## src/rtl/uart_tx_periph.sv

```systemverilog
`default_nettype none
// ============================================================================
// Module   : uart_tx_periph
// Brief    : Bus-mapped 8N1 UART transmitter with TX FIFO and status register
// Revision : 1.0 - initial release
// ============================================================================
module uart_tx_periph #(
   parameter int FIFO_DEPTH   = 8,
   parameter int CLKS_PER_BIT = 16
) (
   input  logic        clk_i,
   input  logic        reset_ni,
   input  logic        sel_i,
   input  logic        re_i,
   input  logic        we_i,
   input  logic [3:0]  addr_i,
   input  logic [31:0] wdata_i,
   output logic [31:0] rdata_o,
   output logic        tx_o
);

   localparam int c_AW = $clog2(FIFO_DEPTH);
   localparam int c_BW = $clog2(CLKS_PER_BIT);
   localparam logic [c_AW:0]   c_DEPTH     = (c_AW + 1)'(FIFO_DEPTH);
   localparam logic [c_BW-1:0] c_BAUD_LAST = c_BW'(CLKS_PER_BIT - 1);

   localparam logic [1:0] c_IDLE  = 2'd0;
   localparam logic [1:0] c_START = 2'd1;
   localparam logic [1:0] c_DATA  = 2'd2;
   localparam logic [1:0] c_STOP  = 2'd3;

   logic [7:0]      r_mem [FIFO_DEPTH];
   logic [c_AW-1:0] r_wr_ptr;
   logic [c_AW-1:0] r_rd_ptr;
   logic [c_AW:0]   r_count;
   logic            r_ovf;

   logic [1:0]      r_state;
   logic [c_BW-1:0] r_baud;
   logic [2:0]      r_bit;
   logic [7:0]      r_shift;
   logic            r_tx;

   logic w_push_req, w_push, w_ovf_set, w_ovf_clr;
   logic w_not_empty, w_baud_end, w_pop, w_busy;
   logic [7:0]  w_head;
   logic [31:0] w_status;
   logic        w_unused_wdata;

   assign w_push_req  = sel_i & we_i & (addr_i == 4'h0);
   assign w_push      = w_push_req & (r_count < c_DEPTH);
   assign w_ovf_set   = w_push_req & ~w_push;
   assign w_ovf_clr   = sel_i & we_i & (addr_i == 4'h4) & wdata_i[3];
   assign w_not_empty = (r_count != '0);
   assign w_baud_end  = (r_baud == c_BAUD_LAST);
   // A byte leaves the FIFO when idle, or at the end of a stop bit for back-to-back frames
   assign w_pop       = w_not_empty & ((r_state == c_IDLE) | ((r_state == c_STOP) & w_baud_end));
   assign w_busy      = (r_state != c_IDLE);
   assign w_head      = r_mem[r_rd_ptr];
   assign w_status    = {19'd0, 5'(r_count), 4'd0, r_ovf, w_busy,
                         (r_count == c_DEPTH), ~w_not_empty};
   assign w_unused_wdata = ^wdata_i[31:8];

   always_comb begin
      rdata_o = '0;
      if (sel_i && re_i && (addr_i == 4'h4)) rdata_o = w_status;
   end

   always_ff @(posedge clk_i) begin
      if (w_push) r_mem[r_wr_ptr] <= wdata_i[7:0];
   end

   always_ff @(posedge clk_i) begin
      if (!reset_ni) begin
         r_wr_ptr <= '0;
         r_rd_ptr <= '0;
         r_count  <= '0;
         r_ovf    <= 1'b0;
      end else begin
         if (w_push) r_wr_ptr <= r_wr_ptr + 1'b1;
         if (w_pop)  r_rd_ptr <= r_rd_ptr + 1'b1;
         case ({w_push, w_pop})
            2'b10:   r_count <= r_count + 1'b1;
            2'b01:   r_count <= r_count - 1'b1;
            default: r_count <= r_count;
         endcase
         if (w_ovf_set)      r_ovf <= 1'b1;
         else if (w_ovf_clr) r_ovf <= 1'b0;
      end
   end

   // r_tx is loaded with the level of the state being entered, so the line is registered
   always_ff @(posedge clk_i) begin
      if (!reset_ni) begin
         r_state <= c_IDLE;
         r_baud  <= '0;
         r_bit   <= '0;
         r_shift <= '0;
         r_tx    <= 1'b1;
      end else begin
         case (r_state)
            c_IDLE: begin
               if (w_pop) begin
                  r_shift <= w_head;
                  r_baud  <= '0;
                  r_state <= c_START;
                  r_tx    <= 1'b0;
               end
            end
            c_START: begin
               if (w_baud_end) begin
                  r_baud  <= '0;
                  r_bit   <= '0;
                  r_state <= c_DATA;
                  r_tx    <= r_shift[0];
               end else begin
                  r_baud <= r_baud + 1'b1;
               end
            end
            c_DATA: begin
               if (w_baud_end) begin
                  r_baud <= '0;
                  if (r_bit == 3'd7) begin
                     r_state <= c_STOP;
                     r_tx    <= 1'b1;
                  end else begin
                     r_shift <= r_shift >> 1;
                     r_tx    <= r_shift[1];
                     r_bit   <= r_bit + 1'b1;
                  end
               end else begin
                  r_baud <= r_baud + 1'b1;
               end
            end
            c_STOP: begin
               if (w_baud_end) begin
                  r_baud <= '0;
                  if (w_not_empty) begin
                     r_shift <= w_head;
                     r_state <= c_START;
                     r_tx    <= 1'b0;
                  end else begin
                     r_state <= c_IDLE;
                  end
               end else begin
                  r_baud <= r_baud + 1'b1;
               end
            end
         endcase
      end
   end

   assign tx_o = r_tx;

endmodule
`default_nettype wire

```

## config.mk

```make
export PLATFORM = asap7
export DESIGN_NAME = uart_tx_periph
export DESIGN_NICKNAME = d
export VERILOG_FILES = /design/src/rtl/uart_tx_periph.sv
export SDC_FILE = /design/constraint.sdc
export NUM_CORES = 1
export LEC_CHECK = 0
export BUFFER_PORTS_ARGS = -buffer_cell BUFx3_ASAP7_75t_R
export CAP_MARGIN = 20
export CORE_UTILIZATION = 53
export CORNER = WC
export CTS_CLUSTER_DIAMETER = 15
export DETAILED_ROUTE_END_ITERATION = 10
export GPL_TIMING_DRIVEN = 0
export MAX_ROUTING_LAYER = M5
export PLACE_DENSITY = 0.86
export SLEW_MARGIN = 15
export SYNTH_ARGS = -nofsm -noshare
export SYNTH_HDL_FRONTEND = slang
export SYNTH_SLANG_ARGS = --single-unit
```

## constraint.sdc

```tcl
# times in ps, capacitances in fF
create_clock -name clk_i -period 486 [get_ports clk_i]
set_clock_uncertainty 10 [all_clocks]
set_input_delay 145.8 -clock clk_i [delete_from_list [all_inputs] [get_ports clk_i]]
set_output_delay 145.8 -clock clk_i [all_outputs]
set_load 2 [all_outputs]
```

## asap7_excerpts/config.mk

```make
# From asap7/config.mk (excerpt)
# The design's config.mk overrides what is set with ?=.
export DONT_USE_CELLS          = *x1p*_ASAP7* *xp*_ASAP7*
export DONT_USE_CELLS          += SDF* ICG*
export PLACE_DENSITY ?= 0.60
export MIN_ROUTING_LAYER       ?= M2
export MIN_CLK_ROUTING_LAYER   ?= M4
export MAX_ROUTING_LAYER       ?= M7
```

## asap7_excerpts/tech.lef

```lef
# From asap7/lef/asap7_tech_1x_201209.lef (excerpt)
LAYER M1
  TYPE ROUTING ;
  DIRECTION VERTICAL ;
  PITCH 0.036 ;
  WIDTH 0.018 ;
END M1
LAYER M2
  TYPE ROUTING ;
  DIRECTION HORIZONTAL ;
  WIDTH 0.018 ;
  PITCH 0.045 0.036 ;
END M2
LAYER M3
  TYPE ROUTING ;
  DIRECTION VERTICAL ;
  PITCH 0.036 ;
  WIDTH 0.018 ;
END M3
LAYER M4
  TYPE ROUTING ;
  DIRECTION HORIZONTAL ;
  PITCH 0.048 ;
  WIDTH 0.024 ;
END M4
LAYER M5
  TYPE ROUTING ;
  DIRECTION VERTICAL ;
  PITCH 0.048 ;
  WIDTH 0.024 ;
END M5
LAYER M6
  TYPE ROUTING ;
  DIRECTION HORIZONTAL ;
  PITCH 0.064 ;
  WIDTH 0.032 ;
END M6
LAYER M7
  TYPE ROUTING ;
  DIRECTION VERTICAL ;
  PITCH 0.064 ;
  WIDTH 0.032 ;
  TYPE ROUTING ;
  DIRECTION VERTICAL ;
END M7
# From asap7/lef/asap7sc7p5t_28_R_1x_220121a.lef (excerpt)
SITE asap7sc7p5t
  CLASS CORE ;
  SIZE 0.054 BY 0.270 ;
END asap7sc7p5t
```

## asap7_excerpts/setRC.tcl

```tcl
# From asap7/setRC.tcl (excerpt)
# kohm/um and fF/um, for estimates until the routed wires are extracted.
set_layer_rc -layer M2 -resistance 4.62311E-02 -capacitance 1.84542E-01
set_layer_rc -layer M3 -resistance 3.63251E-02 -capacitance 1.53955E-01
set_layer_rc -layer M4 -resistance 2.03083E-02 -capacitance 1.89434E-01
set_layer_rc -layer M5 -resistance 1.93005E-02 -capacitance 1.71593E-01
set_layer_rc -layer M6 -resistance 1.18619E-02 -capacitance 1.76146E-01
set_layer_rc -layer M7 -resistance 1.25311E-02 -capacitance 1.47030E-01
set_wire_rc -signal -resistance 3.23151E-02 -capacitance 1.73323E-01
set_wire_rc -clock -resistance 5.13971E-02 -capacitance 1.44549E-01
```

## asap7_excerpts/cells.lib

```liberty
/* An excerpt, not the whole library; the values are those that the flow read. It holds, for a
   selection of cell families, the type with the most instances after synthesis of run 1. Some cells
   of the worst setup path after layout of run 1 are included. Some of that path's arcs have their
   delay table, in full. Further tables are examples, with their first few index points only. All
   files have the units and conditions of the first. Other cells, attributes and tables are omitted.
   */
/* asap7/lib/NLDM/asap7sc7p5t_INVBUF_RVT_SS_nldm_220122.lib.gz */
library (asap7sc7p5t_INVBUF_RVT_SS_nldm_211120) {
  delay_model : table_lookup;
  capacitive_load_unit (1,ff);
  leakage_power_unit : "1pW";
  time_unit : "1ps";
  voltage_unit : "1V";
  nom_temperature : 100;
  nom_voltage : 0.63;
  operating_conditions (PVT_0P63V_100C) {
    process : 1;
    temperature : 100;
    voltage : 0.63;
  }
  lu_table_template (delay_template_7x7_x1) {
    variable_1 : input_net_transition;
    variable_2 : total_output_net_capacitance;
  }
  cell (BUFx6f_ASAP7_75t_R) {
    area : 0.1458;
    pin (Y) {
      direction : output;
      function : "A";
      timing () {
        related_pin : "A";
        timing_sense : positive_unate;
        timing_type : combinational;
        cell_fall (delay_template_7x7_x1) {
          index_1 ("5, 10, 20, 40, 80, 160, 320");
          index_2 ("2.88, 5.76, 11.52, 23.04, 46.08, 92.16, 184.32");
          values ( \
            "23.4347, 26.8166, 32.4494, 42.4492, 61.4884, 99.0754, 174.014", \
            "25.3251, 28.6431, 34.2268, 44.2316, 63.2571, 100.827, 175.808", \
            "28.8082, 32.1925, 37.8381, 47.8333, 66.8814, 104.484, 179.415", \
            "35.6888, 39.0962, 44.7122, 54.6717, 73.7153, 111.175, 186.126", \
            "45.8207, 49.4843, 55.4354, 65.6246, 84.6795, 122.125, 197.015", \
            "59.1864, 63.2342, 69.599, 80.1976, 99.4632, 136.81, 211.456", \
            "76.2117, 80.7925, 87.8708, 99.0524, 118.571, 156.154, 230.7" \
          );
        }
      }
    }
    pin (A) {
      direction : input;
      capacitance : 1.11924;
      rise_capacitance : 1.11924;
      fall_capacitance : 1.11802;
    }
  }
}
/* asap7/lib/NLDM/asap7sc7p5t_OA_RVT_SS_nldm_211120.lib.gz */
library (asap7sc7p5t_OA_RVT_SS_nldm_211120) {
  cell (OA21x2_ASAP7_75t_R) {
    area : 0.10206;
    leakage_power () {
      value : 2495.68;
    }
    pin (Y) {
      direction : output;
      function : "(A1 * B) + (A2 * B)";
    }
    pin (A1) {
      direction : input;
      capacitance : 0.513005;
      rise_capacitance : 0.508331;
      fall_capacitance : 0.513005;
    }
    pin (A2) {
      direction : input;
      capacitance : 0.542924;
      rise_capacitance : 0.542924;
      fall_capacitance : 0.542145;
    }
    pin (B) {
      direction : input;
      capacitance : 0.531608;
      rise_capacitance : 0.531608;
      fall_capacitance : 0.525547;
    }
  }
}
/* asap7/lib/NLDM/asap7sc7p5t_SEQ_RVT_SS_nldm_220123.lib */
library (asap7sc7p5t_SEQ_RVT_SS_nldm_220123) {
  lu_table_template (delay_template_7x7) {
    variable_1 : input_net_transition;
    variable_2 : total_output_net_capacitance;
  }
  power_lut_template (passive_power_template_7x1) {
    variable_1 : input_transition_time;
  }
  cell (DFFHQNx1_ASAP7_75t_R) {
    area : 0.2916;
    leakage_power () {
      value : 3148.24;
    }
    pin (QN) {
      direction : output;
      function : "IQN";
      timing () {
        related_pin : "CLK";
        timing_sense : non_unate;
        timing_type : rising_edge;
        cell_fall (delay_template_7x7) {
          index_1 ("5, 10, 20, 40, 80, 160, 320");
          index_2 ("0.72, 1.44, 2.88, 5.76, 11.52, 23.04, 46.08");
          values ( \
            "68.9433, 77.2515, 90.3294, 109.369, 140.568, 197.644, 309.42", \
            "70.7562, 79.0601, 92.1511, 111.196, 142.39, 199.458, 311.233", \
            "74.375, 82.6789, 95.7604, 114.813, 145.952, 203.077, 314.854", \
            "81.2066, 89.5065, 102.591, 121.647, 152.842, 209.916, 321.694", \
            "91.8459, 100.137, 113.216, 132.27, 163.476, 220.554, 332.333", \
            "106.723, 115.02, 128.135, 147.19, 178.431, 235.508, 347.295", \
            "127.73, 135.986, 149.019, 168.13, 199.333, 256.593, 368.331" \
          );
        }
      }
    }
    pin (CLK) {
      direction : input;
      capacitance : 0.446638;
      rise_capacitance : 0.446567;
      fall_capacitance : 0.446638;
      internal_power () {
        when : "(!D * !QN)";
        fall_power (passive_power_template_7x1) {
          index_1 ("5, 10");
          values ( \
            "0.451302, 0.449199" \
          );
        }
      }
    }
    pin (D) {
      direction : input;
      capacitance : 0.524726;
      rise_capacitance : 0.524726;
      fall_capacitance : 0.518657;
    }
    ff (IQN,IQNN) {
      clocked_on : "CLK";
      next_state : "!D";
    }
  }
}
/* asap7/lib/NLDM/asap7sc7p5t_SIMPLE_RVT_SS_nldm_211120.lib.gz */
library (asap7sc7p5t_SIMPLE_RVT_SS_nldm_211120) {
  power_lut_template (power_template_7x7_x1) {
    variable_1 : input_transition_time;
    variable_2 : total_output_net_capacitance;
  }
  cell (NAND2x1_ASAP7_75t_R) {
    area : 0.08748;
    leakage_power () {
      value : 1019.9;
    }
    pin (Y) {
      direction : output;
      function : "(!A) + (!B)";
      internal_power () {
        related_pin : "B";
        rise_power (power_template_7x7_x1) {
          index_1 ("5, 10, 20");
          index_2 ("0.72, 1.44");
          values ( \
            "0.154834, 0.159677", \
            "0.148475, 0.154539", \
            "0.143537, 0.146808" \
          );
        }
      }
    }
    pin (A) {
      direction : input;
      capacitance : 0.924899;
      rise_capacitance : 0.924899;
      fall_capacitance : 0.89242;
    }
    pin (B) {
      direction : input;
      capacitance : 0.924444;
      rise_capacitance : 0.924352;
      fall_capacitance : 0.924444;
    }
  }
}
```

### Word level (Yosys, flattened, before mapping)

Memories as Yosys holds them, arrays and structs flattened. A register that Yosys moved wholly into a read port is not among the register bits.
Cells that the tools add are included.

| cells by class | value |
|---|---|
| add/subtract/negate cells | 6 |
| multipliers | 0 |
| divide/modulo/power cells | 0 |
| magnitude comparators | 1 |
| equality and inequality tests | 16 |
| shifts and indexed selects | 0 |
| muxes and demuxes | 35 |
| bitwise operators | 11 |
| reduce and logical (&&, ||, !) cells | 15 |

Operators by type and width:

| kind | number |
|---|---|
| 2-to-1 mux 8 bit | 5 |
| case mux 8 bit (3 select lines) | 1 |
| case mux 4 bit (2 select lines) | 2 |
| 2-to-1 mux 3 bit | 5 |
| != test 2 bit (second input constant) | 7 |
| 2-to-1 mux 12 bit | 1 |
| 2-to-1 mux 1 bit | 11 |
| 2-to-1 mux 2 bit | 5 |
| AND reduction 5 bit | 2 |
| adder 3 x 1 -> 3 bit (second input constant) | 3 |
| adder 4 x 1 -> 4 bit (second input constant) | 2 |
| bitwise AND 1 bit | 8 |
| equality test 4 bit (second input constant) | 2 |
| 2-to-1 mux 4 bit | 2 |
| case mux 2 bit (4 select lines) | 1 |
| nonzero test 2 bit | 4 |
| equality test 2 bit (second input constant) | 3 |
| case mux 3 bit (2 select lines) | 1 |
| AND reduction 6 bit | 1 |
| equality test 2 x 1 -> 1 bit (second input constant) | 2 |
| equality test 4 x 3 -> 1 bit (second input constant) | 1 |
| logical NOT 4 bit | 1 |
| < comparator 4 bit (second input constant) | 1 |
| case mux 1 bit (4 select lines) | 1 |
| 10 further kinds | 12 |

| storage, ports and cells | value |
|---|---|
| register bits | 29 |
| latch bits | 0 |
| bits in writable memories | 64 |
| ROM bits | 0 |
| input port bits | 41 |
| output and inout port bits | 33 |
| logic and storage cells | 94 |
| memories | 1 |

Memory list:

| name | depth | bits a word | rd ports | clocked after Yosys merged registers in | wr ports | line | RTL |
|---|---|---|---|---|---|---|---|
| r_mem | 8 | 8 | 1 | 1 | 1 | 32 | `logic [7:0] r_mem [FIFO_DEPTH];` |

### Logic depth before layout (Yosys ltp)

Gate-level depths: netlist of run 1.

| depth | value |
|---|---|
| depth after elaboration | 6 |
| gate-level depth with buffers | 9 |
| gate-level depth less buffers | 7 |

### Worst setup path after synthesis of run 1

Ideal clock, no wire load.

| timing | value |
|---|---|
| kind | input port to flip-flop |
| from | in addr_i[3] |
| to | reg r_count[2] |
| setup time | 28.7 ps |
| arrival time | 494.5 ps |
| data required time | 447.3 ps |
| path slack | -47.1 ps |
| stages | 8 |
| buffers on the path | 1 |
| path through | OR3x1 > OR4x1 > BUFx2 > AND2x2 > FAx1 > OR3x1 > AND4x1 > AO21x1 |

| on the way | value |
|---|---|
| cells in the longest elaborated chain, start to end | 5 |
| elaborated cells on any way between the ends | 7 |
| those cells by class | 2 x eq/ne; 1 x mux; 2 x bitwise; 2 x reduce/logical |

Ends and longest elaborated chain:

| item | line | RTL |
|---|---|---|
| from (decl) | 16 | `input logic [3:0] addr_i,` |
| logical NOT 4 bit (*) | 50 | `assign w_push_req = sel_i & we_i & (addr_i == 4'h0);` |
| bitwise AND 1 bit (*) | 50 |  |
| bitwise AND 1 bit (*) | 51 | `assign w_push = w_push_req & (r_count < c_DEPTH);` |
| equality test 2 x 1 -> 1 bit or equality test 2 bit (tied branches) | 82 | `case ({w_push, w_pop})` |
| case mux 4 bit (2 select lines) or nonzero test 2 bit (tied branches) | - |  |
| to (signal assigned) | 83 | `2'b10: r_count <= r_count + 1'b1;` |
| to (signal assigned) | 84 | `2'b01: r_count <= r_count - 1'b1;` |
| to (signal assigned) | 85 | `default: r_count <= r_count;` |
| to (decl) | 35 | `logic [c_AW:0] r_count;` |

Mark *: on every way between the ends. The rest lies on a longest branch, timed or not.
A chain may end at the register's enable or synchronous reset.

### Final worst setup path of run 1

| timing | value |
|---|---|
| from | reg r_count[3] |
| to | out rdata_o[1] |

| on the way | value |
|---|---|
| cells in the longest elaborated chain, start to end | 2 |

Ends and longest elaborated chain:

| item | line | RTL |
|---|---|---|
| equality test 4 bit | 61 | `(r_count == c_DEPTH), ~w_not_empty};` |
| 2-to-1 mux 12 bit | 66 | `if (sel_i && re_i && (addr_i == 4'h4)) rdata_o = w_status;` |
| to (decl) | 18 | `output logic [31:0] rdata_o,` |

Every way passes these cells.

### Cells and area after synthesis of run 1, for the excerpt's cell types

Instances and area:

| cell | number | area (um2) |
|---|---|---|
| DFFHQNx1 | 96 | 27.994 |
| NAND2x1 | 92 | 8.048 |
| OA21x2 | 67 | 6.838 |
| BUFx6f | 9 | 1.312 |
| other types (35) | 302 | 27.760 |
| total | 566 | 71.952 |

### Slew, load and delay along the final worst setup path of run 1

Loads are pin plus wire capacitance. Wire resistance can move a delay away from a plain table lookup.

| launch | value |
|---|---|
| kind | flip-flop to output port |
| clock arrival at the launching flip-flop | 99.3 ps |

Arc by arc:

| cell | timing arc | edge in and out | input wire delay (ps) | input slew (ps) | fanout | load (fF) | cell delay (ps) | arrival at the output (ps) |
|---|---|---|---|---|---|---|---|---|
| DFFHQNx1 | CLK -> QN | rise -> fall | 0.0 | 44.8 | 3 | 2.70 | 102.1 | 201.4 |
| BUFx6f | A -> Y | fall -> fall | 0.3 | 53.7 | 2 | 2.69 | 38.8 | 240.5 |
| INVx3 | A -> Y | fall -> rise | 0.4 | 13.5 | 2 | 1.37 | 10.5 | 251.4 |
| AND3x1 | A -> Y | rise -> rise | 0.2 | 11.2 | 2 | 1.20 | 37.8 | 289.3 |
| AND2x2 | B -> Y | rise -> rise | 0.1 | 28.2 | 1 | 1.18 | 34.4 | 323.8 |
| BUFx6f | A -> Y | rise -> rise | 0.1 | 17.0 | 1 | 2.12 | 23.9 | 347.8 |

| at the end point | value |
|---|---|
| arrival time | 348.0 ps |
| data required time | 330.2 ps |
| path slack | -17.8 ps |

==> impl_metrics.json, run 1 <==
{
  "fin_tns_setup_ps": -36.5,
  "cts_num_sinks": 96,
  "p_per_area_nw_per_um2": 6990,
  "avgRoutedWirePerCell_um": 1.91,
  "die_y_um": 13.7,
  "tightest_slew_ps": 100,
  "critPathMostFrequentCell": "BUFx6f",
  "drv_slew": 0,
  "grt-ovfl-total": 0,
  "final_hold_viol_count": 0,
  "synth_cell_types": 39,
  "cp_slowest_cell": "DFFHQNx1",
  "place_congestion": 0.610,
  "dr.pass1.iters": 4,
  "peakVddDrop_mv": 3.89,
  "synth_top_area_share_pct": 38.9,
  "power.net_switching_w": 0.000178,
  "comb_power_share_pct": 35.0,
  "cts.path.max_buffers": 2,
  "wl_mm": 1.40,
  "cts_hold_repair.buffers": 0,
  "switching_share_pct": 30.9,
  "relSlewSlack_pct": 68.7,
  "design.core.area_sq_um": 132,
  "drc": 0,
  "grt_max_degree": 18,
  "post-place-ws_ps": -72.1,
  "crit_path_end": "rdata_o[1]",
  "grt_setup_unrepaired": "yes",
  "cts_inserted_buffers": 9,
  "fin_nets": 684,
  "holdPathStages": 2,
  "cts-root-buf": "BUFx4",
  "startpoint": "r_count[3]",
  "start_util_pct": 54.7,
  "die_x_um": 13.7,
  "r2r_start": "r_baud[2]",
  "grt_pass1_wl_mm": 2.22,
  "seq_power_share_pct": 40.3,
  "finalWorstSetupSlack_ps": -17.8,
  "clock_latency_ps": 100,
  "finalNonFillerCells": 731,
  "grt_usage_pct": 12.4,
  "avgSynthCellArea_sq_um": 0.127,
  "syn_area_sq_um": 72.0,
  "critPathLaunchType": "flop",
  "rrSetupSlack_ps": 13,
  "synth-seq-cells": 96,
  "h-tree-depth": 3,
  "synth.largest_area_cell": "DFFHQNx1",
  "max-cap-violations": 0,
  "grt_pass1_vias": 4682,
  "die-area_sq_um": 186,
  "clk_pin_slew_ps": 45,
  "p_total_w": 0.000578,
  "critPathKind": "flop to output port",
  "max_stage_delay_ps": 102,
  "diodes": 0,
  "via_per_inst": 6.99,
  "fin_crit_ps": 504,
  "rr_worst_depth": 9,
  "yosys-top-cells-area": "DFFHQNx1 (39%), NAND2x1 (11%), OA21x2 (9.5%)",
  "arrival_ps": 348,
  "io_pins": 74,
  "port_buffers": 25,
  "intPower_w": 0.000398,
  "dr_total_vias": 5111,
  "dp_hpwl_mm": 1.00,
  "drive_above_1_share_pct": 40.2,
  "crit_chain": "BUFx6f, INVx3, AND3x1, AND2x2, BUFx6f",
  "dp.cells": 698,
  "leakagePower_nw": 1180,
  "timing.rr.end": "r_count[2]",
  "drtIter0Drc": 105,
  "setup_viol": 3,
  "worstPathMaxFanout": 3,
  "fillers": 635,
  "fin_crit_sh_pct": 104,
  "violations": "negative setup slack",
  "critPathRequiredTime_ps": 330,
  "yosysSeqAreaShare_pct": 38.9,
  "postSynthCellCount": 566,
  "ant_nets": 0,
  "clock_power_share_pct": 24.8,
  "area_growth_syn_to_layout_pct": 14.9,
  "status": "finished, violations left",
  "hp-class": "input pin to flop",
  "fmax_ghz": 1.98,
  "yosysWarnings": 1,
  "cts_tree": "done",
  "endpoint_kind": "output port",
  "rows": 42
}
-- timing repair --
| action | 4_1_cts | 5_1_grt |
|---|---|---|
| resized for setup | 8 | 6 |
| endpoints found under the setup margin | 5 | 7 |
| setup buffers | 9 | 11 |
| hold endpoints to repair | 0 | 0 |
| pin swaps | 3 | 3 |
| gates cloned | 0 | 0 |
-- Yosys cell counts --
library cell and count:
INVx2 1, AND4x1 12, OR3x1 17, AND3x1 17
TIELOx1 1, AOI211x1 2, INVx1 54, AND5x1 1
FAx1 1, OA211x2 33, AO22x1 1, NOR2x1 14
NAND3x1 1, OA22x2 1, AO221x1 3, OA21x2 67
NOR3x1 1, BUFx3 5, NAND2x1 92, OR4x2 1
AND2x2 24, DFFHQNx1 96, OAI21x1 1, AO21x1 29
XNOR2x1 1, NOR3x2 1, XOR2x2 2, BUFx6f 9
AOI21x1 2, BUFx2 42, OR2x2 1, AOI221x1 1
AO32x1 1, OR4x1 8, OR3x2 1, OAI22x1 3
BUFx12f 5, XNOR2x2 5, OR5x1 9
-- per-stage QoR --
| step | hold WS [ps] | cell area, sq um | utilization, % |
|---|---|---|---|
| 5_1_grt | 68.7 | 82.6 | 62.8 |
| 4_1_cts | 72.8 | 81.8 | 62.1 |
| 2_1_floorplan | 83.6 | 73.1 | - |
| 3_3_place_gp | 85.9 | 77.7 | 59.0 |
| 3_5_place_dp | 86.7 | 77.7 | 59.0 |
| 6_report | 75.1 | 82.6 | 62.8 |
-- layout make-up --
cell class / count / area (sq um) / area share [%]
Multi-Input combinational cell: 353 / 35.5 / 42.9
Sequential cell: 96 / 28.0 / 33.9
Buffer: 58 / 6.08 / 7.36
Timing Repair Buffer: 45 / 4.11 / 4.98
Inverter: 55 / 2.48 / 3.00
Tap cell: 84 / 2.45 / 2.96
Clock buffer: 13 / 2.20 / 2.66
Tie cell: 24 / 1.05 / 1.27
Clock inverter: 3 / 0.787 / 0.953
-- per-layer routing --
metal	track usage (%)	wire length, um	up-vias
M4	3.28	136	49
M3	19.7	709	320
M7	-	0	-
M1	-	-	2012
M2	21.2	513	2730
M5	1.99	35	0
M6	-	0	0
-- flip-flops by register name, summed over array words and instances, names as in the netlist, named ones only --
signal	flops
r_count	4
r_rd_ptr	3
r_wr_ptr	3
r_shift	8
tx_o	1
r_ovf	1
r_baud	4
r_state	2
r_bit	3
r_mem	64
-- power by group through the flow --
stage,registers (W),logic [W],clock network [W]
after floorplan,0.000239,0.000159,0
after global placement,0.000241,0.000180,0
after detailed placement,0.000242,0.000184,0
after CTS,0.000233,0.000197,0.000144
after global routing,0.000234,0.000211,0.000149
final,0.000233,0.000202,0.000143
-- how the worst min path moves through the flow --
| stage | from | to |
|---|---|---|
| after floorplan | r_mem[2][7] | r_mem[2][7] |
| after global placement | r_mem[6][7] | r_mem[6][7] |
| after detailed placement | r_mem[1][7] | r_mem[1][7] |
| after CTS | wdata_i[6] | r_mem[0][6] |
| after global routing | wdata_i[6] | r_mem[0][6] |
| final | wdata_i[6] | r_mem[0][6] |
-- cell families after synthesis --
logic type                 Yosys count  share of synthesized area (%)
buffers and inverters              116                           11.9
and+or+nand+nor                    200                           25.7
AOI/OAI and AO/OA                  144                           21.4
adders and majority gates            1                          0.284
DFF                                 96                           38.9
xor gates and xnor gates             8                           1.80
other                                1                         0.0608
-- cells in the final DEF (no fill, tap or decap), types with 2 or more instances in the layout --
cell	instances
NAND2x1	91
NOR2x1	14
XNOR2x2	5
AOI21x1	2
BUFx24	2
OR3x1	17
AO21x1	29
AOI211x1	2
AO221x1	3
INVx2	3
AND4x1	12
DFFHQNx1	96
BUFx10	2
OAI22x1	3
TIELOx1	24
OR4x1	8
AND2x2	23
BUFx3	29
XOR2x2	2
BUFx4	9
OA21x2	67
BUFx6f	18
OR5x1	9
AND3x1	17
INVx1	51
BUFx12f	5
BUFx2	51
OA211x2	33
-- worst max-delay path: cells and delay by family (launching register included) --
family | cells | cell delay [ps]
DFF | 1 | 102
buffers and inverters | 3 | 73
and+or+nand+nor | 2 | 72
Note: power is estimated with default switching activity, not from simulation.
==> run 2, diff against run 1 <==
Settings changed: ABC_AREA from default to 1, PLACE_DENSITY 0.86 to 0.85.
==> run 2 against run 1 <==
Against the previous run:
- the run still ends with negative setup slack unresolved
- synthesized area grew 6.3%
- final cell count up 6.8%
- synthesized cell count up 6.9%
- register-to-register slack improved by 3 ps
- power down 3.3%
- clock power down 26%
- utilization fell by 2.1 points
- critical endpoint unchanged
- largest power group is now combinational cells
==> impl_metrics.json, run 2 <==
{
  "status": "finished, violations left",
  "violations": "negative setup slack",
  "grt_usage_pct": 12.2,
  "diodes": 0,
  "final_common_cell": "DFFHQNx1",
  "top_register": "r_mem",
  "grt-ovfl-total": 0,
  "design.core.area_sq_um": 142,
  "fmax_ghz": 2.03,
  "reg.largest.list": "r_mem (64), r_shift (8)",
  "drive_above_1_share_pct": 32.2,
  "clock_latency_ps": 98,
  "dp_hpwl_mm": 1.13,
  "wl_mm": 1.47,
  "critPathKind": "input pin to output port",
  "setup_viol": 1,
  "arrival_ps": 337,
  "wl_m3_um": 795,
  "cts.path.max_buffers": 2,
  "area_growth_syn_to_layout_pct": 13.0,
  "async_flop_share_pct": 0,
  "drc": 0,
  "die-area_sq_um": 196,
  "dr_total_vias": 5279,
  "grt_setup_unrepaired": "yes",
  "postSynthCellCount": 605,
  "yosys-top-cells-area": "DFFHQNx1 (37%), OAI21x1 (12%), NAND2x1 (6.9%)",
  "tightest_slew_ps": 170,
  "grt_pass1_wl_mm": 2.34,
  "power.net_switching_w": 0.000206,
  "io_pins": 74,
  "synth_cell_types": 31,
  "ys_top_cells_by_count": "DFFHQNx1 (96), OAI21x1 (78), NAND2x1 (60)",
  "switching_share_pct": 36.8,
  "max-cap-violations": 0,
  "critPathRequiredTime_ps": 330,
  "holdPathStages": 1,
  "dr_wl_m4_um": 121,
  "rows": 44,
  "grt_max_degree": 17,
  "synth_top_area_share_pct": 36.6,
  "hp-class": "flop to flop",
  "largest_reg_flops": 64,
  "multiInputGateArea_sq_um": 42.2,
  "wl_m2_um": 517,
  "drv_slew": 0,
  "peakVddDrop_mv": 2.47,
  "cts_num_sinks": 96,
  "fin_util_pct": 60.7,
  "grt_pass1_vias": 4962,
  "synth-seq-cells": 96,
  "leakagePower_nw": 1150,
  "syn_area_sq_um": 76.5,
  "dr.pass1.iters": 3,
  "clock_power_share_pct": 18.9,
  "timing.hold.ws_ps": 65.9,
  "p_per_area_nw_per_um2": 6470,
  "fillers": 689,
  "die_y_um": 14.0,
  "relSlewSlack_pct": 47.0,
  "avgSynthCellArea_sq_um": 0.126,
  "finalWorstSetupSlack_ps": -6.81,
  "port_buffers": 24,
  "worstPathMaxFanout": 8,
  "via_per_inst": 6.76,
  "cts_inserted_buffers": 9,
  "final_hold_viol_count": 0,
  "fin_crit_ps": 493,
  "die_x_um": 14.0,
  "critPathLaunchType": "input pin",
  "cts_tree": "done",
  "fin_tns_setup_ps": -6.81,
  "endpoint_kind": "output port",
  "start_util_pct": 53.7,
  "seqCellArea_sq_um": 28.0,
  "yosysWarnings": 1,
  "layout_common_cells": "DFFHQNx1 (96), OAI21x1 (78), BUFx2 (67)",
  "clk_pin_slew_ps": 43,
  "fin_crit_sh_pct": 101,
  "fin_nets": 730,
  "h-tree-depth": 3,
  "ant_nets": 0,
  "synth_flop_cell": "DFFHQNx1",
  "place_congestion": 0.616,
  "rr_worst_depth": 8,
  "drtIter0Drc": 100,
  "comb_power_share_pct": 41.9,
  "synth_most_common_cell": "DFFHQNx1",
  "cts-root-buf": "BUFx4",
  "avgRoutedWirePerCell_um": 1.88,
  "synth.largest_area_cell": "DFFHQNx1",
  "post-place-ws_ps": -65.5,
  "yosysSeqAreaShare_pct": 36.6,
  "seq_power_share_pct": 39.2,
  "intPower_w": 0.000352
}
-- run 2: layout make-up --
type                    instances  area share (%)
plain buffers                  54            4.96
repair buffers                 49            4.81
clock buffers                  11            1.43
inverters                      51            2.83
flip-flops and latches         96            32.4
well taps                      88            2.97
clock inverters                 5           0.540
tie cells                      24            1.21
multi-input cells             403            48.9
-- run 2: final timing paths --
path                       to  slack [ps]        start
setup / recovery   rdata_o[1]          -7    addr_i[0]
hold / removal    r_mem[1][0]          66  r_mem[1][0]
hold reg to reg   r_mem[1][0]          66  r_mem[1][0]
setup reg to reg   r_shift[7]          17    r_baud[0]
-- run 2: worst max-delay path: stages --
cell and delay, ps:
BUFx3 25, NOR3x2 21, AND2x4 31, AND3x4 45
AND3x1 39, BUFx3 28
-- run 2: power by group through the flow --
stage | logic [W] | clock network (W) | registers (W)
after floorplan | 0.000184 | 0 | 0.000226
after global placement | 0.000206 | 0 | 0.000227
after CTS | 0.000221 | 0.000106 | 0.000219
after global routing | 0.000245 | 0.000111 | 0.000220
after detailed placement | 0.000209 | 0 | 0.000228
final | 0.000234 | 0.000106 | 0.000219
-- run 2: metal layers --
layer / track usage (%) / vias to the layer above / part of all wire [%]
M1: - / 2119 / -
M2: 19.1 / 2832 / 35
M3: 21.0 / 275 / 54
M4: 2.81 / 53 / 8.2
M5: 2.21 / 0 / 2.5
M6: - / 0 / 0
M7: - / - / 0
-- run 2: metrics by stage --
step / instances / area [sq um] / power, W
3_5_place_dp: 740 / 82.2 / 0.000437
4_1_cts: 772 / 85.6 / 0.000547
2_1_floorplan: 628 / 77.6 / 0.000410
6_report: 781 / 86.4 / 0.000559
3_3_place_gp: 740 / 82.2 / 0.000433
5_1_grt: 781 / 86.4 / 0.000576
-- run 2: timing repair --
item | in CTS | in global routing
gates resized for setup | 8 | 7
hold buffers | 0 | 0
setup buffers | 16 | 9
endpoints found under the setup margin | 10 | 16
pin swaps | 6 | 7
-- run 2: cell families (layout without fill, tap and decap cells) --
logic type               after synthesis  count (layout)  synth area share [%]
buffers and inverters                105             170                  8.63
flip-flops                            96              96                  36.6
other                                  1              24                0.0572
adder cells (fa/ha/maj)                1               1                 0.267
AO/OA/AOI/OAI                        178             178                  25.6
XOR/XNOR                               5               5                  1.05
AND/OR/NAND/NOR                      219             219                  27.9
==> run 3, diff against run 2 <==
Settings changed: BUFFER_PORTS_ARGS -buffer_cell BUFx3_ASAP7_75t_R to default, CORE_UTILIZATION 53 to 55, DONT_BUFFER_PORTS from default to 1, PLACE_DENSITY 0.85 to 0.83.
==> run 3 against run 2 <==
Against the previous run:
- global-route usage decreased by 0.19 points
- routed wire length decreased by 4.1%
- sequential share of layout area is 0.94 points higher
- cell area is 2.8% lower
- setup slack improved by 16 ps
- utilization is 1.1 points higher
- flip-flop and latch count did not move
- die area is 3.1% lower
- the flow now finishes without violations
- power fell by 0.13%
- via count is 4.5% lower
- maximum frequency increased by 3.4%
- non-clock buffer count down 30
==> impl_metrics.json, run 3 (synthesis gave the netlist of run 2 again) <==
{
  "power.net_switching_w": 0.000199,
  "grt_pass1_vias": 4810,
  "tightest_slew_ps": 166,
  "stdcell_area_sq_um": 84.0,
  "cts_inserted_buffers": 9,
  "avgRoutedWirePerCell_um": 1.88,
  "ant_nets": 0,
  "cts_tree": "done",
  "cts.path.max_buffers": 2,
  "fin_tns_setup_ps": 0,
  "critPathKind": "input pin to output port",
  "final_hold_viol_count": 0,
  "critPathLaunchType": "input pin",
  "clk_pin_slew_ps": 47,
  "reg.largest.list": "r_mem (64), r_shift (8)",
  "die_y_um": 13.8,
  "seq_power_share_pct": 39.2,
  "intPower_w": 0.000358,
  "rrSetupSlack_ps": 18,
  "crit_chain": "NOR3x1, AND2x2, AND3x4, AND3x2",
  "clock_latency_ps": 98,
  "endpoint_kind": "output port",
  "dp.cells": 714,
  "fin_crit_ps": 477,
  "post-place-ws_ps": -36.3,
  "grt_max_degree": 17,
  "start_util_pct": 56.2,
  "setup_viol": 0,
  "io_pins": 74,
  "drc": 0,
  "critPathRequiredTime_ps": 330,
  "drive_above_1_share_pct": 29.0,
  "hp-class": "input pin to flop",
  "top_register": "r_mem",
  "area_growth_syn_to_layout_pct": 9.79,
  "via_per_inst": 6.73,
  "grt_pass1_wl_mm": 2.29,
  "die-area_sq_um": 190,
  "worstPathMaxFanout": 8,
  "cts-root-buf": "BUFx4",
  "grt-ovfl-total": 0,
  "arrival_ps": 321,
  "dp_hpwl_mm": 1.10,
  "largest_reg_flops": 64,
  "max-cap-violations": 0,
  "fin_crit_sh_pct": 98.1,
  "comb_power_share_pct": 39.3,
  "leakagePower_nw": 1090,
  "die_x_um": 13.8,
  "cp_slowest_cell": "AND3x2",
  "max_stage_delay_ps": 50,
  "port_buffers": 0,
  "drv_slew": 0,
  "status": "completed",
  "switching_share_pct": 35.6,
  "fmax_ghz": 2.10,
  "wl_mm": 1.41,
  "clock_power_share_pct": 21.5,
  "layout_common_cells": "DFFHQNx1 (96), OAI21x1 (78), BUFx2 (63)",
  "drtIter0Drc": 68,
  "timing.hold.ws_ps": 37.1,
  "final_common_cell": "DFFHQNx1",
  "design.core.area_sq_um": 136,
  "finalNonFillerCells": 749,
  "grt_usage_pct": 12.0,
  "peakVddDrop_mv": 2.24,
  "p_per_area_nw_per_um2": 6650,
  "diodes": 0,
  "cts_num_sinks": 96,
  "dr.pass1.iters": 4,
  "relSlewSlack_pct": 48.3,
  "fin_nets": 700,
  "placed_area_sq_um": 80.1,
  "place_congestion": 0.640,
  "dr_total_vias": 5040,
  "grt_setup_unrepaired": "no",
  "h-tree-depth": 3,
  "finalWorstSetupSlack_ps": 9.20,
  "rows": 43
}
-- run 3: routing by layer --
| layer | wire length (um) | part of all wire, % | global-route usage (%) |
|---|---|---|---|
| M7 | 0 | 0 | - |
| M6 | 0 | 0 | - |
| M5 | 46 | 3.3 | 2.92 |
| M4 | 93 | 6.6 | 2.17 |
| M3 | 744 | 53 | 19.5 |
| M2 | 527 | 37 | 20.1 |
-- run 3: critical path: cells and delay by family --
family           cells  cell delay (ps)
AND/OR/NAND/NOR      4              174
-- run 3: what timing repair did --
action                                  4_1_cts  5_1_grt
hold buffers                                  0        0
setup buffers                                 6       13
endpoints found under the setup margin        5        5
resized for setup                             2        5
pin swaps                                     1        3
-- run 3: power by group through the flow --
stage          Combinational (W)  Clock [W]  Sequential [W]
3_3_place_gp            0.000200          0        0.000227
3_5_place_dp            0.000203          0        0.000228
4_1_cts                 0.000208   0.000121        0.000219
5_1_grt                 0.000230   0.000127        0.000220
2_1_floorplan           0.000184          0        0.000226
6_report                0.000219   0.000120        0.000219
-- run 3: per-stage QoR --
stage               util (%)  power (W)
floorplan                  -   0.000410
global placement        58.8   0.000428
detailed placement      58.8   0.000431
CTS                     60.9   0.000547
global route            61.8   0.000577
finish                  61.8   0.000558
-- run 3: final cells by class --
class / count / area [sq um]
Multi-Input combinational cell: 403 / 42.1
Sequential cell: 96 / 28.0
Buffer: 54 / 4.29
Clock buffer: 12 / 1.68
Timing Repair Buffer: 19 / 1.47
Inverter: 51 / 2.39
Fill cell: 680 / 52.0
Clock inverter: 4 / 0.569
Tie cell: 24 / 1.05
Tap cell: 86 / 2.51
-- run 3: final timing paths --
check,from,to,depth (start not counted)
hold reg to reg,r_mem[4][0],r_mem[4][0],1
setup reg to reg,r_state[0],r_count[2],10
setup / recovery,addr_i[3],rdata_o[1],4
hold / removal,wdata_i[0],r_mem[1][0],2
